==> src/rtl/hist_eq_pkg.sv <==
// Shared constants, FSM encoding and LUT saturation helper for the histogram-equalisation LUT builder.
package hist_eq_pkg;

  localparam int BINS    = 256;
  localparam int CNT_W   = 32;
  localparam int LUT_W   = 8;
  localparam int ADDR_W  = 8;
  localparam int LUT_MAX = (1 << LUT_W) - 1;
  localparam int DIV_W   = 40;

  typedef enum logic [2:0] {
    IDLE      = 3'd0,
    ARM       = 3'd1,
    WAIT_HIST = 3'd2,
    READ      = 3'd3,
    ACC       = 3'd4,
    DIV       = 3'd5,
    WRITE     = 3'd6,
    DONE      = 3'd7
  } state_e;

  function automatic logic [LUT_W-1:0] sat_lut(input logic [DIV_W-1:0] q);
    return (q > DIV_W'(LUT_MAX)) ? LUT_W'(LUT_MAX) : q[LUT_W-1:0];
  endfunction

endpackage

==> src/rtl/hist_eq_lut_builder_if.sv <==
// Control, histogram read port and LUT write port of the LUT builder.
// master = the builder; slave = histogram block, remap stage and controller around it.
interface hist_eq_lut_builder_if;

  logic                              start;
  logic [hist_eq_pkg::CNT_W-1:0]     frame_pixels;
  logic                              hist_calc_flag;
  logic                              hist_valid;
  logic                              hist_rd_en;
  logic [hist_eq_pkg::ADDR_W-1:0]    hist_rd_addr;
  logic [hist_eq_pkg::CNT_W-1:0]     hist_rd_data;
  logic                              lut_we;
  logic [hist_eq_pkg::ADDR_W-1:0]    lut_addr;
  logic [hist_eq_pkg::LUT_W-1:0]     lut_data;
  logic                              busy;
  logic                              done;
  logic                              err_timeout;
  logic                              cdf_mismatch;

  modport master (
    input  start, frame_pixels, hist_valid, hist_rd_data,
    output hist_calc_flag, hist_rd_en, hist_rd_addr, lut_we, lut_addr, lut_data,
           busy, done, err_timeout, cdf_mismatch
  );

  modport slave (
    output start, frame_pixels, hist_valid, hist_rd_data,
    input  hist_calc_flag, hist_rd_en, hist_rd_addr, lut_we, lut_addr, lut_data,
           busy, done, err_timeout, cdf_mismatch
  );

endinterface

==> src/rtl/hist_eq_lut_builder_seq_divider.sv <==
// Restoring divider, 40-bit / 32-bit; done pulses 40 cycles after start with quotient valid.
// No backpressure: the first iteration runs in the start cycle; a start while busy restarts it.
module seq_divider
  import hist_eq_pkg::*;
(
  input  logic             clk,
  input  logic             rst,
  input  logic             start,
  input  logic [DIV_W-1:0] dividend,
  input  logic [CNT_W-1:0] divisor,
  output logic             busy,
  output logic             done,
  output logic [DIV_W-1:0] quotient
);

  logic [CNT_W-1:0] rem, rem_in, rem_nxt, dsr, dsr_in;
  logic [DIV_W-1:0] quo_in, quo_nxt;
  logic [CNT_W:0]   trial;
  logic             fits;
  logic [5:0]       cnt;

  // Remainder stays below the divisor, so 32 bits plus the shifted-in bit suffice.
  always_comb begin
    rem_in  = start ? '0 : rem;
    quo_in  = start ? dividend : quotient;
    dsr_in  = start ? divisor : dsr;
    trial   = {rem_in, quo_in[DIV_W-1]};
    fits    = (trial >= {1'b0, dsr_in});
    rem_nxt = fits ? CNT_W'(trial - {1'b0, dsr_in}) : trial[CNT_W-1:0];
    quo_nxt = {quo_in[DIV_W-2:0], fits};
  end

  always_ff @(posedge clk or posedge rst) begin
    if (rst) begin
      rem      <= '0;
      quotient <= '0;
      dsr      <= '0;
      cnt      <= '0;
      busy     <= 1'b0;
      done     <= 1'b0;
    end else begin
      done <= 1'b0;
      if (start) begin
        rem      <= rem_nxt;
        quotient <= quo_nxt;
        dsr      <= divisor;
        cnt      <= 6'(DIV_W - 1);
        busy     <= 1'b1;
      end else if (busy) begin
        rem      <= rem_nxt;
        quotient <= quo_nxt;
        cnt      <= cnt - 6'd1;
        if (cnt == 6'd1) begin
          busy <= 1'b0;
          done <= 1'b1;
        end
      end
    end
  end

endmodule

==> src/rtl/hist_eq_lut_builder.sv <==
// Runs one histogram capture, then streams a 256-entry equalisation LUT: 3 cycles/bin on bypass, 44 when dividing.
// No backpressure: the histogram read data is assumed one cycle after hist_rd_en and LUT writes are never stalled.
module hist_eq_lut_builder
  import hist_eq_pkg::*;
#(
  parameter int unsigned TIMEOUT = 32'd16777216
)
(
  input logic                    clk,
  input logic                    rst,
  hist_eq_lut_builder_if.master  bus
);

  localparam int                TMO_W    = $clog2(TIMEOUT);
  localparam logic [TMO_W-1:0]  TMO_LAST = TMO_W'(TIMEOUT - 1);
  localparam logic [ADDR_W-1:0] LAST_BIN = ADDR_W'(BINS - 1);
  localparam logic [LUT_W-1:0]  LUT_TOP  = LUT_W'(LUT_MAX);

  state_e            state, state_nxt;
  logic [ADDR_W-1:0] bin;
  logic [CNT_W-1:0]  cdf, cdf_min, frame_px;
  logic              found;
  logic [LUT_W-1:0]  value;
  logic [DIV_W-1:0]  num_q;
  logic [CNT_W-1:0]  den_q;
  logic [TMO_W-1:0]  tmo_cnt;
  logic              err_timeout_q, cdf_mismatch_q;

  logic [CNT_W:0]    cdf_sum;
  logic [CNT_W-1:0]  cdf_new, cdf_min_new, den_new;
  logic [DIV_W-1:0]  num_new;
  logic              found_new;
  logic              div_start, div_busy, div_done;
  logic [DIV_W-1:0]  div_quotient;

  always_comb begin
    cdf_sum     = {1'b0, cdf} + {1'b0, bus.hist_rd_data};
    cdf_new     = cdf_sum[CNT_W] ? '1 : cdf_sum[CNT_W-1:0];
    found_new   = found | (cdf_new != '0);
    cdf_min_new = found ? cdf_min : cdf_new;
    num_new     = {{(DIV_W-CNT_W){1'b0}}, cdf_new - cdf_min_new} * DIV_W'(LUT_MAX);
    den_new     = (cdf_min_new > frame_px) ? '0 : frame_px - cdf_min_new;
  end

  // Timeout window is measured from the ARM cycle: done lands TIMEOUT cycles after ARM.
  always_comb begin
    state_nxt = state;
    case (state)
      IDLE:      if (bus.start) state_nxt = ARM;
      ARM:       state_nxt = WAIT_HIST;
      WAIT_HIST: begin
        if (bus.hist_valid)          state_nxt = READ;
        else if (tmo_cnt == TMO_LAST) state_nxt = DONE;
      end
      READ:      state_nxt = ACC;
      ACC:       state_nxt = (found_new && den_new != '0 && num_new != '0) ? DIV : WRITE;
      DIV:       if (div_done) state_nxt = WRITE;
      WRITE:     state_nxt = (bin == LAST_BIN) ? DONE : READ;
      DONE:      state_nxt = IDLE;
      default:   state_nxt = IDLE;
    endcase
  end

  always_ff @(posedge clk or posedge rst) begin
    if (rst) state <= IDLE;
    else     state <= state_nxt;
  end

  always_ff @(posedge clk or posedge rst) begin
    if (rst) begin
      bin            <= '0;
      cdf            <= '0;
      cdf_min        <= '0;
      frame_px       <= '0;
      found          <= 1'b0;
      value          <= '0;
      num_q          <= '0;
      den_q          <= '0;
      tmo_cnt        <= '0;
      err_timeout_q  <= 1'b0;
      cdf_mismatch_q <= 1'b0;
    end else begin
      case (state)
        IDLE: if (bus.start) begin
          frame_px       <= bus.frame_pixels;
          cdf            <= '0;
          cdf_min        <= '0;
          bin            <= '0;
          found          <= 1'b0;
          tmo_cnt        <= '0;
          err_timeout_q  <= 1'b0;
          cdf_mismatch_q <= 1'b0;
        end
        ARM:  tmo_cnt <= tmo_cnt + 1'b1;
        WAIT_HIST: begin
          tmo_cnt <= tmo_cnt + 1'b1;
          if (!bus.hist_valid && tmo_cnt == TMO_LAST) err_timeout_q <= 1'b1;
        end
        ACC: begin
          cdf     <= cdf_new;
          found   <= found_new;
          cdf_min <= cdf_min_new;
          num_q   <= num_new;
          den_q   <= den_new;
          value   <= (found_new && den_new == '0) ? LUT_TOP : '0;
        end
        DIV:   if (div_done) value <= sat_lut(div_quotient);
        WRITE: if (bin != LAST_BIN) bin <= bin + 1'b1;
        // A timed-out run never accumulated a CDF, so there is nothing to compare.
        DONE:  if (!err_timeout_q) cdf_mismatch_q <= (cdf != frame_px);
        default: ;
      endcase
    end
  end

  assign div_start = (state == DIV) && !div_busy && !div_done;

  seq_divider u_div (
    .clk      (clk),
    .rst      (rst),
    .start    (div_start),
    .dividend (num_q),
    .divisor  (den_q),
    .busy     (div_busy),
    .done     (div_done),
    .quotient (div_quotient)
  );

  assign bus.busy           = (state != IDLE);
  assign bus.done           = (state == DONE);
  assign bus.hist_calc_flag = (state == ARM);
  assign bus.hist_rd_en     = (state == READ);
  assign bus.hist_rd_addr   = (state == READ) ? bin : '0;
  assign bus.lut_we         = (state == WRITE);
  assign bus.lut_addr       = (state == WRITE) ? bin : '0;
  assign bus.lut_data       = (state == WRITE) ? value : '0;
  assign bus.err_timeout    = err_timeout_q;
  assign bus.cdf_mismatch   = cdf_mismatch_q;

endmodule

==> src/flat_wrapper.sv <==
// flat-port wrapper written by rule: the top's interface ports become plain ports
module hist_eq_lut_builder_flat import hist_eq_pkg::*;
#(
  parameter int unsigned TIMEOUT = 32'd16777216
)
  (clk, rst, bus_start, bus_frame_pixels, bus_hist_valid, bus_hist_rd_data, bus_hist_calc_flag, bus_hist_rd_en, bus_hist_rd_addr, bus_lut_we, bus_lut_addr, bus_lut_data, bus_busy, bus_done, bus_err_timeout, bus_cdf_mismatch);
  hist_eq_lut_builder_if bus_i ();
  input logic clk;
  input logic rst;
  input wire logic [$bits(bus_i.start)-1:0] bus_start;
  input wire logic [$bits(bus_i.frame_pixels)-1:0] bus_frame_pixels;
  input wire logic [$bits(bus_i.hist_valid)-1:0] bus_hist_valid;
  input wire logic [$bits(bus_i.hist_rd_data)-1:0] bus_hist_rd_data;
  output wire logic [$bits(bus_i.hist_calc_flag)-1:0] bus_hist_calc_flag;
  output wire logic [$bits(bus_i.hist_rd_en)-1:0] bus_hist_rd_en;
  output wire logic [$bits(bus_i.hist_rd_addr)-1:0] bus_hist_rd_addr;
  output wire logic [$bits(bus_i.lut_we)-1:0] bus_lut_we;
  output wire logic [$bits(bus_i.lut_addr)-1:0] bus_lut_addr;
  output wire logic [$bits(bus_i.lut_data)-1:0] bus_lut_data;
  output wire logic [$bits(bus_i.busy)-1:0] bus_busy;
  output wire logic [$bits(bus_i.done)-1:0] bus_done;
  output wire logic [$bits(bus_i.err_timeout)-1:0] bus_err_timeout;
  output wire logic [$bits(bus_i.cdf_mismatch)-1:0] bus_cdf_mismatch;
  assign bus_i.start = bus_start;
  assign bus_i.frame_pixels = bus_frame_pixels;
  assign bus_i.hist_valid = bus_hist_valid;
  assign bus_i.hist_rd_data = bus_hist_rd_data;
  assign bus_hist_calc_flag = bus_i.hist_calc_flag;
  assign bus_hist_rd_en = bus_i.hist_rd_en;
  assign bus_hist_rd_addr = bus_i.hist_rd_addr;
  assign bus_lut_we = bus_i.lut_we;
  assign bus_lut_addr = bus_i.lut_addr;
  assign bus_lut_data = bus_i.lut_data;
  assign bus_busy = bus_i.busy;
  assign bus_done = bus_i.done;
  assign bus_err_timeout = bus_i.err_timeout;
  assign bus_cdf_mismatch = bus_i.cdf_mismatch;
  hist_eq_lut_builder #(.TIMEOUT(TIMEOUT)) u_core (.clk(clk), .rst(rst), .bus(bus_i));
endmodule
==> config.mk <==
export PLATFORM = asap7
export DESIGN_NAME = hist_eq_lut_builder_flat
export DESIGN_NICKNAME = d
export VERILOG_FILES = /design/src/rtl/hist_eq_pkg.sv /design/src/rtl/hist_eq_lut_builder_if.sv /design/src/rtl/hist_eq_lut_builder_seq_divider.sv /design/src/rtl/hist_eq_lut_builder.sv /design/src/flat_wrapper.sv
export SDC_FILE = /design/constraint.sdc
export NUM_CORES = 2
export LEC_CHECK = 0
export BUFFER_PORTS_ARGS = -buffer_cell BUFx2_ASAP7_75t_R
export CAP_MARGIN = 10
export CORE_UTILIZATION = 64
export CORNER = TC
export DETAILED_ROUTE_END_ITERATION = 8
export HOLD_SLACK_MARGIN = 10.0
export PLACE_DENSITY = 0.84
export SYNTH_ARGS = -nofsm -noshare
export SYNTH_HDL_FRONTEND = slang
export SYNTH_HIERARCHICAL = 1
export SYNTH_MINIMUM_KEEP_SIZE = 0
export SYNTH_SLANG_ARGS = --single-unit
export TNS_END_PERCENT = 10
==> constraint.sdc <==
# times in ps, capacitances in fF
create_clock -name clk -period 2260 [get_ports clk]
set_input_delay 452 -clock clk [delete_from_list [all_inputs] [get_ports clk]]
set_output_delay 452 -clock clk [all_outputs]
set_load 3 [all_outputs]
==> asap7_excerpts/config.mk <==
# Excerpt of asap7/config.mk
# A value set with ?= is a default, which the design's own settings replace.
export DONT_USE_CELLS          = *x1p*_ASAP7* *xp*_ASAP7*
export DONT_USE_CELLS          += SDF* ICG*
export PLACE_DENSITY ?= 0.60
export MIN_ROUTING_LAYER       ?= M2
export MIN_CLK_ROUTING_LAYER   ?= M4
export MAX_ROUTING_LAYER       ?= M7
==> asap7_excerpts/tech.lef <==
# Excerpt of asap7/lef/asap7_tech_1x_201209.lef
LAYER M2
  TYPE ROUTING ;
  DIRECTION HORIZONTAL ;
  WIDTH 0.018 ;
  PITCH 0.045 0.036 ;
END M2
LAYER M3
  TYPE ROUTING ;
  DIRECTION VERTICAL ;
  PITCH 0.036 ;
  WIDTH 0.018 ;
END M3
LAYER M4
  TYPE ROUTING ;
  DIRECTION HORIZONTAL ;
  PITCH 0.048 ;
  WIDTH 0.024 ;
END M4
LAYER M5
  TYPE ROUTING ;
  DIRECTION VERTICAL ;
  PITCH 0.048 ;
  WIDTH 0.024 ;
END M5
LAYER M6
  TYPE ROUTING ;
  DIRECTION HORIZONTAL ;
  PITCH 0.064 ;
  WIDTH 0.032 ;
END M6
LAYER M7
  TYPE ROUTING ;
  DIRECTION VERTICAL ;
  PITCH 0.064 ;
  WIDTH 0.032 ;
  TYPE ROUTING ;
  DIRECTION VERTICAL ;
END M7
# Excerpt of asap7/lef/asap7sc7p5t_28_R_1x_220121a.lef
SITE asap7sc7p5t
  CLASS CORE ;
  SIZE 0.054 BY 0.270 ;
END asap7sc7p5t
==> asap7_excerpts/setRC.tcl <==
# Excerpt of asap7/setRC.tcl
# Resistance in kohm and capacitance in fF, per um of wire. Final timing uses extracted values instead.
set_layer_rc -layer M2 -resistance 4.62311E-02 -capacitance 1.84542E-01
set_layer_rc -layer M3 -resistance 3.63251E-02 -capacitance 1.53955E-01
set_layer_rc -layer M4 -resistance 2.03083E-02 -capacitance 1.89434E-01
set_layer_rc -layer M5 -resistance 1.93005E-02 -capacitance 1.71593E-01
set_layer_rc -layer M6 -resistance 1.18619E-02 -capacitance 1.76146E-01
set_layer_rc -layer M7 -resistance 1.25311E-02 -capacitance 1.47030E-01
set_wire_rc -signal -resistance 3.23151E-02 -capacitance 1.73323E-01
set_wire_rc -clock -resistance 5.13971E-02 -capacitance 1.44549E-01
==> asap7_excerpts/cells.lib <==
/* An excerpt, not the whole library; the values are those that the flow read. Cells: for some kinds
   of gate, the type with the most instances after synthesis. Some cells of the worst setup path
   after layout are included. Some of that path's arcs have their delay table, with only the index
   points near the path's slews and loads. Where several tables fit an arc's edges, the slowest sets
   its delay; tables that set no delay on this path are left out. The other tables are samples, cut
   to their first index points. All files have the units and conditions of the first. Everything
   else is left out. */
/* asap7/lib/NLDM/asap7sc7p5t_AO_RVT_TT_nldm_211120.lib.gz */
library (asap7sc7p5t_AO_RVT_TT_nldm_211120) {
  delay_model : table_lookup;
  capacitive_load_unit (1,ff);
  leakage_power_unit : "1pW";
  time_unit : "1ps";
  voltage_unit : "1V";
  input_threshold_pct_fall : 50;
  input_threshold_pct_rise : 50;
  nom_temperature : 25;
  nom_voltage : 0.7;
  output_threshold_pct_fall : 50;
  output_threshold_pct_rise : 50;
  slew_lower_threshold_pct_fall : 10;
  slew_lower_threshold_pct_rise : 10;
  slew_upper_threshold_pct_fall : 90;
  slew_upper_threshold_pct_rise : 90;
  operating_conditions (PVT_0P7V_25C) {
    process : 1;
    temperature : 25;
    voltage : 0.7;
  }
  lu_table_template (delay_template_7x7_x1) {
    variable_1 : input_net_transition;
    variable_2 : total_output_net_capacitance;
  }
  cell (AO21x1_ASAP7_75t_R) {
    area : 0.08748;
    leakage_power () {
      value : 121.333;
    }
    pin (Y) {
      direction : output;
      function : "(A1 * A2) + (B)";
      max_capacitance : 46.08;
    }
    pin (A1) {
      direction : input;
      capacitance : 0.556025;
    }
    pin (A2) {
      direction : input;
      capacitance : 0.57002;
    }
    pin (B) {
      direction : input;
      capacitance : 0.570737;
    }
  }
  cell (AOI221x1_ASAP7_75t_R) {
    area : 0.20412;
    pin (Y) {
      direction : output;
      function : "(!A1 * !B1 * !C) + (!A1 * !B2 * !C) + (!A2 * !B1 * !C) + (!A2 * !B2 * !C)";
      max_capacitance : 46.08;
      timing () {
        related_pin : "B1";
        timing_sense : negative_unate;
        timing_type : combinational;
        when : "(A1 * !A2 * B2 * !C)";
        cell_rise (delay_template_7x7_x1) {
          index_1 ("5, 10, 20");
          index_2 ("0.72, 1.44, 2.88, 5.76");
          values ( \
            "13.1439, 17.3886, 25.7706, 42.4369", \
            "14.4422, 18.7248, 27.1468, 43.8217", \
            "16.8971, 21.2242, 29.6659, 46.4419" \
          );
        }
      }
    }
    pin (A1) {
      direction : input;
      capacitance : 0.882277;
    }
    pin (A2) {
      direction : input;
      capacitance : 0.835462;
    }
    pin (B1) {
      direction : input;
      capacitance : 0.88196;
    }
    pin (B2) {
      direction : input;
      capacitance : 0.841105;
    }
    pin (C) {
      direction : input;
      capacitance : 0.869254;
    }
  }
}
/* asap7/lib/NLDM/asap7sc7p5t_INVBUF_RVT_TT_nldm_220122.lib.gz */
library (asap7sc7p5t_INVBUF_RVT_TT_nldm_211120) {
  lu_table_template (delay_template_7x7_x1) {
    variable_1 : input_net_transition;
    variable_2 : total_output_net_capacitance;
  }
  cell (BUFx2_ASAP7_75t_R) {
    area : 0.0729;
    pin (Y) {
      direction : output;
      function : "A";
      max_capacitance : 92.16;
      timing () {
        related_pin : "A";
        timing_sense : positive_unate;
        timing_type : combinational;
        cell_rise (delay_template_7x7_x1) {
          index_1 ("5, 10");
          index_2 ("1.44, 2.88, 5.76");
          values ( \
            "17.1391, 20.4947, 26.5415", \
            "18.9382, 22.2233, 28.3809" \
          );
        }
      }
    }
    pin (A) {
      direction : input;
      capacitance : 0.534279;
    }
  }
  cell (INVx1_ASAP7_75t_R) {
    area : 0.04374;
    leakage_power () {
      value : 51.1588;
    }
    pin (Y) {
      direction : output;
      function : "!A";
      max_capacitance : 46.08;
      timing () {
        related_pin : "A";
        timing_sense : negative_unate;
        timing_type : combinational;
        cell_fall (delay_template_7x7_x1) {
          index_1 ("10, 20");
          index_2 ("0.72, 1.44");
          values ( \
            "7.71302, 10.1596", \
            "10.1061, 13.3743" \
          );
        }
      }
    }
    pin (A) {
      direction : input;
      capacitance : 0.619928;
    }
  }
}
/* asap7/lib/NLDM/asap7sc7p5t_OA_RVT_TT_nldm_211120.lib.gz */
library (asap7sc7p5t_OA_RVT_TT_nldm_211120) {
  lu_table_template (delay_template_7x7_x1) {
    variable_1 : input_net_transition;
    variable_2 : total_output_net_capacitance;
  }
  cell (OA22x2_ASAP7_75t_R) {
    area : 0.1458;
    pin (Y) {
      direction : output;
      function : "(A1 * B1) + (A1 * B2) + (A2 * B1) + (A2 * B2)";
      max_capacitance : 92.16;
      timing () {
        related_pin : "B1";
        timing_sense : positive_unate;
        timing_type : combinational;
        when : "(A1 * !A2 * !B2)";
        cell_rise (delay_template_7x7_x1) {
          index_1 ("10, 20, 40");
          index_2 ("1.44, 2.88, 5.76");
          values ( \
            "23.6487, 27.34, 33.7613", \
            "26.0565, 29.7391, 36.119", \
            "30.3581, 34.0882, 40.4956" \
          );
        }
      }
    }
    pin (A1) {
      direction : input;
      capacitance : 0.547235;
    }
    pin (A2) {
      direction : input;
      capacitance : 0.585863;
    }
    pin (B1) {
      direction : input;
      capacitance : 0.500152;
    }
    pin (B2) {
      direction : input;
      capacitance : 0.554659;
    }
  }
}
/* asap7/lib/NLDM/asap7sc7p5t_SEQ_RVT_TT_nldm_220123.lib */
library (asap7sc7p5t_SEQ_RVT_TT_nldm_220123) {
  power_lut_template (passive_power_template_7x1) {
    variable_1 : input_transition_time;
  }
  cell (DFFASRHQNx1_ASAP7_75t_R) {
    area : 0.37908;
    leakage_power () {
      value : 288.555;
    }
    pin (QN) {
      direction : output;
      function : "IQN";
      max_capacitance : 46.08;
    }
    pin (CLK) {
      direction : input;
      capacitance : 0.462899;
      internal_power () {
        when : "(!D * !RESETN * !SETN * !QN)";
        rise_power (passive_power_template_7x1) {
          index_1 ("5, 10, 20");
          values ( \
            "0.267014, 0.264108, 0.259228" \
          );
        }
      }
    }
    pin (D) {
      direction : input;
      capacitance : 0.561679;
    }
    pin (RESETN) {
      direction : input;
      capacitance : 0.73979;
    }
    pin (SETN) {
      direction : input;
      capacitance : 1.07945;
    }
    ff (IQN,IQNN) {
      clear : "!SETN";
      clocked_on : "CLK";
      next_state : "!D";
      preset : "!RESETN";
    }
  }
}
/* asap7/lib/NLDM/asap7sc7p5t_SIMPLE_RVT_TT_nldm_211120.lib.gz */
library (asap7sc7p5t_SIMPLE_RVT_TT_nldm_211120) {
  lu_table_template (delay_template_7x7_x1) {
    variable_1 : input_net_transition;
    variable_2 : total_output_net_capacitance;
  }
  cell (AND2x2_ASAP7_75t_R) {
    area : 0.08748;
    leakage_power () {
      value : 149.786;
    }
    pin (Y) {
      direction : output;
      function : "(A * B)";
      max_capacitance : 92.16;
    }
    pin (A) {
      direction : input;
      capacitance : 0.483326;
    }
    pin (B) {
      direction : input;
      capacitance : 0.526322;
    }
  }
  cell (AND3x1_ASAP7_75t_R) {
    area : 0.08748;
    pin (Y) {
      direction : output;
      function : "(A * B * C)";
      max_capacitance : 46.08;
      timing () {
        related_pin : "B";
        timing_sense : positive_unate;
        timing_type : combinational;
        cell_rise (delay_template_7x7_x1) {
          index_1 ("10, 20, 40");
          index_2 ("0.72, 1.44");
          values ( \
            "24.1001, 27.8392", \
            "26.3619, 30.0796", \
            "30.2558, 34.1009" \
          );
        }
      }
    }
    pin (A) {
      direction : input;
      capacitance : 0.589755;
    }
    pin (B) {
      direction : input;
      capacitance : 0.553015;
    }
    pin (C) {
      direction : input;
      capacitance : 0.55229;
    }
  }
  cell (FAx1_ASAP7_75t_R) {
    area : 0.20412;
    pin (CON) {
      direction : output;
      function : "(!A * !B) + (!A * !CI) + (!B * !CI)";
      max_capacitance : 46.08;
      timing () {
        related_pin : "CI";
        timing_sense : negative_unate;
        timing_type : combinational;
        when : "(!A * B)";
        cell_rise (delay_template_7x7_x1) {
          index_1 ("10, 20");
          index_2 ("1.44, 2.88");
          values ( \
            "25.8776, 37.3081", \
            "28.9828, 40.3977" \
          );
        }
      }
    }
    pin (SN) {
      direction : output;
      function : "(A * B * !CI) + (A * !B * CI) + (!A * B * CI) + (!A * !B * !CI)";
      max_capacitance : 46.08;
    }
    pin (A) {
      direction : input;
      capacitance : 1.82696;
    }
    pin (B) {
      direction : input;
      capacitance : 1.99671;
    }
    pin (CI) {
      direction : input;
      capacitance : 1.49446;
    }
  }
  cell (OR2x2_ASAP7_75t_R) {
    area : 0.08748;
    pin (Y) {
      direction : output;
      function : "(A) + (B)";
      max_capacitance : 92.16;
      timing () {
        related_pin : "B";
        timing_sense : positive_unate;
        timing_type : combinational;
        cell_fall (delay_template_7x7_x1) {
          index_1 ("10, 20");
          index_2 ("1.44, 2.88");
          values ( \
            "24.0987, 27.5225", \
            "27.3217, 30.7461" \
          );
        }
      }
    }
    pin (A) {
      direction : input;
      capacitance : 0.506717;
    }
    pin (B) {
      direction : input;
      capacitance : 0.520764;
    }
  }
  cell (XNOR2x2_ASAP7_75t_R) {
    area : 0.16038;
    leakage_power () {
      value : 236.537;
    }
    pin (Y) {
      direction : output;
      function : "(A * B) + (!A * !B)";
      max_capacitance : 92.16;
    }
    pin (A) {
      direction : input;
      capacitance : 0.972655;
    }
    pin (B) {
      direction : input;
      capacitance : 0.940348;
    }
  }
}
* Use of the excerpt's cells after synthesis *
cells by type
  library cell                   count  area (um^2)
  INVx1                          414    18.108
  DFFASRHQNx1                    326    123.580
  XNOR2x2                        292    46.831
  AO21x1                         265    23.182
  AND2x2                         216    18.896
  OR2x2                          136    11.897
  BUFx2                          134    9.769
  AND3x1                         131    11.460
  FAx1                           98     20.004
  OA22x2                         10     1.458
  AOI221x1                       4      0.816
  types not in the excerpt (42)  1,611  193.141
  total                          3,637  479.143

* Slew, load and delay along the final worst setup path *
Loads are pin plus wire capacitance. Wire resistance can move a delay away from a plain table lookup.

launch
  path kind = input-to-reg
  input arrival = 452.0 ps

arcs
  library cell       arc        edges         input wire delay (ps)  input slew (ps)  fanout  load (fF)  cell delay (ps)  arrival at the output (ps)
  BUFx2              A to Y     rise to rise  0.0                    0.1              2       1.71       16.0             468.0
  INVx1              A to Y     rise to fall  0.1                    11.9             2       1.31       10.3             478.4
  OR2x2              B to Y     fall to fall  0.1                    12.0             1       1.64       25.2             503.7
  FAx1               CI to CON  fall to rise  0.1                    12.8             2       2.19       32.6             536.5
  MAJx2              B to Y     rise to rise  0.2                    63.3             2       1.21       38.9             575.5
  OA211x2            A2 to Y    rise to rise  0.1                    12.6             3       2.74       31.3             606.9
  OA31x2             A2 to Y    rise to rise  0.4                    20.2             5       3.97       36.9             644.2
  AND4x1             C to Y     rise to rise  0.3                    24.9             10      8.91       67.4             711.9
  OA21x2             A2 to Y    rise to rise  1.9                    89.3             37      29.75      90.3             804.2
  NOR3x1             B to Y     rise to fall  11.6                   151.5            4       3.58       56.6             872.4
  OA22x2             A1 to Y    fall to fall  0.1                    60.5             3       2.82       40.3             912.7
  AO32x1             A1 to Y    fall to fall  0.5                    20.1             1       0.65       30.0             943.3
  [... 20 more ...]  --         --            --                     --               --      --         --               --
  OR3x1              A to Y     fall to fall  0.3                    20.3             1       0.63       29.3             1,830.6
  OA21x2             B to Y     fall to fall  0.0                    11.2             2       1.96       20.2             1,850.8
  AOI221x1           B1 to Y    fall to rise  0.1                    15.8             3       2.16       24.4             1,875.2
  AO221x1            C to Y     rise to rise  0.1                    46.7             1       1.02       31.2             1,906.5
  NAND2x1            A to Y     rise to fall  0.1                    16.1             2       2.10       14.2             1,920.8
  MAJx2              C to Y     fall to fall  0.2                    17.4             1       0.99       29.7             1,950.7
  OAI21x1            A2 to Y    fall to rise  0.1                    13.3             3       2.07       17.8             1,968.6
  OA211x2            B to Y     rise to rise  0.2                    25.6             1       1.26       31.3             2,000.1
  NOR3x1             B to Y     rise to fall  0.1                    15.2             2       1.32       16.0             2,016.2
  INVx1              A to Y     fall to rise  0.1                    19.6             2       1.20       13.9             2,030.1
  AND3x1             B to Y     rise to rise  0.1                    15.9             1       0.61       24.8             2,055.0
  OA22x2             B1 to Y    rise to rise  0.0                    12.3             1       0.75       22.4             2,077.5

end of the path
  arrival time = 2,077.6 ps
  data required time = 2,330.6 ps
  setup slack = 253.0 ps

==> flow_metrics.py <==
metrics = {
    "outcome": {
        "status": "finished, violations left",
        "violations": "max-slew violations",
    },
    "floorplan": {
        "dieArea_um2": 862.1,
        "die-width_um": 29.36,
        "ioPinCount": 99,
        "initial_utilization_pct": 64.30,
        "placementRows": 101,
        "die_y_um": 29.36,
        "fp.coreArea_um2": 745.1,
    },
    "grt": {
        "grt_pass1_vias": 30290,
        "grt_max_degree": 119,
        "grt_use_m4_pct": 2.917,
        "grt_use_m3_pct": 28.10,
        "grt_overflow": 0,
        "grt_pass1_wl_um": 15790,
        "use_m2_pct": 33.48,
        "track_usage_pct": 13.87,
        "top_usage_layer": "M2",
    },
    "final_layout": {
        "fillCellCount": 3889,
        "utilization_pct": 67.62,
        "regArea_um2": 123.6,
        "antennaDiodeCount": 0,
        "final_area_um2": 503.9,
        "multi_input_area_um2": 323.9,
        "syn_to_final_growth_pct": 5.161,
        "final_nets": 4101,
        "drive_gt1_share_pct": 37.54,
    },
    "place": {
        "globalplace.congestion": 0.6407,
        "dpl-instance-area_um2": 496.2,
        "io_buffers": 98,
        "hpwl_um": 7979,
    },
    "drt": {
        "wl_per_cell_um": 2.426,
        "ant_nets": 0,
        "dr.pass1.iters": 4,
        "vias": 34940,
        "drt_iter0_drc": 1159,
        "vias_per_cell": 8.317,
        "drc_errors": 0,
        "wl_um": 10190,
    },
    "cts": {
        "cts_buffers": 19,
        "htreeDepth": 1,
        "hold_buffers": 0,
        "insertion_delay_ps": 97,
        "clk_pin_slew_worst_paths_ps": 18,
        "cts_tree": "built",
        "clock-sinks": 326,
        "cts_setup_buffers": 0,
        "clockBufferDepth": 3,
        "clk_root_buffer_cell": "BUFx8",
        "cts_resized": 0,
    },
    "sta": {
        "holdWs_ps": 60.87,
        "grt_setup_unrepaired": "no",
        "setup_viol_count_final": 0,
        "slew_violations": 64,
        "maxSlewHeadroom_pct": -20.06,
        "min_period_ps": 2007,
        "hold_viol": 0,
        "post-route-period-util_pct": 88.81,
        "worst_pin_slew_ps": 384.2,
        "clock_skew_ps": 12.62,
        "fin_setup_tns_ps": 0,
        "max_freq_mhz": 498.3,
    },
    "worst_setup_path": {
        "cpPeakStageDelay_ps": 138,
        "path_class": "input pin to register",
        "critPathCaptureType": "register",
        "cp.arrival_ps": 2078,
        "crit_path_start_kind": "input pin",
        "slowest_stage": "FAx1",
        "cp_data_required_time_ps": 2331,
        "critical_path_peak_fanout": 37,
    },
    "synth": {
        "synth.area.top_cells": "DFFASRHQNx1, XNOR2x2, AO21x1",
        "syn_area_um2": 479.1,
        "ys_ff_latch": 326,
        "synth.top_cell.area_share_pct": 25.79,
        "syn_inst": 3637,
        "syn_area_per_cell_um2": 0.1317,
        "yosys_warnings": 34,
        "yosysTopAreaCell": "DFFASRHQNx1",
        "ys_async_sr_fraction_pct": 100.0,
        "ys.flop_type": "DFFASRHQNx1",
        "ys_types": 53,
        "yosysSeqAreaShare_pct": 25.79,
    },
    "job": {
        "maxCapViolCount": 0,
    },
    "worst_hold_path": {
        "hold_class": "register to register",
    },
}
per-stage QoR:
step                setup slack (ps)  instances
floorplan                      337.3       3961
global placement               196.4       4167
CTS                            267.8       4201
detailed placement             173.6       4167
finish                         253.0       4201
global route                   209.3       4201
state kept, by name (all words and copies together), names as in the netlist:
name                     cells
u_core/state                 3
u_core/cdf                  32
u_core/bin                   8
u_core/bus.cdf_mismatch      1
u_core/u_div/busy            1
u_core/bus.err_timeout       1
u_core/u_div/cnt             6
u_core/num_q                40
u_core/found                 1
u_core/den_q                32
u_core/u_div/done            1
u_core/u_div/rem            32
u_core/tmo_cnt              24
u_core/u_div/dsr            32
u_core/u_div/quotient       40
u_core/value                 8
u_core/frame_px             32
u_core/cdf_min              32
synthesized netlist by cell type (5+ instances only):
cell type	instances
INVx1	414
DFFASRHQNx1	326
XNOR2x2	292
AO21x1	265
AND2x2	216
OA21x2	195
NAND2x1	192
OA211x2	138
XOR2x2	138
OR2x2	136
BUFx2	134
AND3x1	131
MAJx2	121
NOR2x1	113
OR3x1	113
FAx1	98
OAI21x1	83
OAI22x1	62
AOI21x1	53
OR4x1	51
AND4x1	43
AO221x1	42
AO22x1	38
OA31x2	26
AO32x1	25
OR5x1	21
NOR3x1	20
AO31x2	19
AOI211x1	16
AOI22x1	16
BUFx3	11
BUFx6f	10
OA22x2	10
AND5x1	9
AO211x2	8
NAND3x1	7
AO222x2	6
NAND2x2	5
OA222x2	5
path summary, 6_finish.rpt:
path	to	startpoint	depth (start not counted)	slack, ps
max	u_core/num_q[39]$_DFFE_PP0P_	bus_hist_rd_data[0]	43	253
min	u_core/cdf_min[0]$_DFFE_PP0P_	u_core/cdf_min[0]$_DFFE_PP0P_	1	61
max reg2reg	u_core/num_q[39]$_DFFE_PP0P_	u_core/cdf[0]$_DFFE_PP0P_	41	545
min reg2reg	u_core/cdf_min[0]$_DFFE_PP0P_	u_core/cdf_min[0]$_DFFE_PP0P_	1	61
max in group asynchronous	u_core/cdf[26]$_DFFE_PP0P_	rst	4	1581
min in group asynchronous	u_core/value[4]$_DFFE_PP0P_	rst	2	377
layout by cell type, fill, tap and decap left out, types with 121 or more instances in the layout:
cell type and count:
AND2x2 216, AND3x1 131, AO21x1 265, DFFASRHQNx1 326
INVx1 410, MAJx2 121, NAND2x1 192, OA211x2 138
OA21x2 195, OR2x2 136, TIEHIx1 326, XNOR2x2 292
XOR2x2 138
worst max-delay path: cells and delay by family:
kind	cells	cell delay [ps]
adder cells (fa/ha/maj)	6	397
XOR/XNOR	4	185
AO/OA/AOI/OAI	19	625
AND/OR/NAND/NOR	9	308
buffers and inverters	5	90
kinds of logic after synthesis:
family,Yosys count,share of synthesized area (%)
DFF,326,25.79
adders and majority gates,219,7.489
other,2,0.01826
buffers and inverters,575,6.582
and+or+nand+nor,1063,20.41
xor gates and xnor gates,432,14.47
AOI/OAI and AO/OA,1020,25.24
routing by layer:
layer | share of wire (%) | routed length (um)
M7 | 0 | 0
M6 | 0.0098 | 1
M5 | 3.9 | 399
M4 | 13 | 1371
M3 | 49 | 5024
M2 | 33 | 3396
area by class of cell:
type	count	share of cell area, %
multi-input combinational	2734	64.29
sequential	326	24.53
inverter	415	3.634
tie	326	2.830
timing repair buffer	113	1.736
tap	253	1.464
clock buffer	23	1.253
clock inverter	11	0.2662
Power is not shown: default switching activity piles up to over one toggle a cycle in this logic, so the estimate is an artifact.
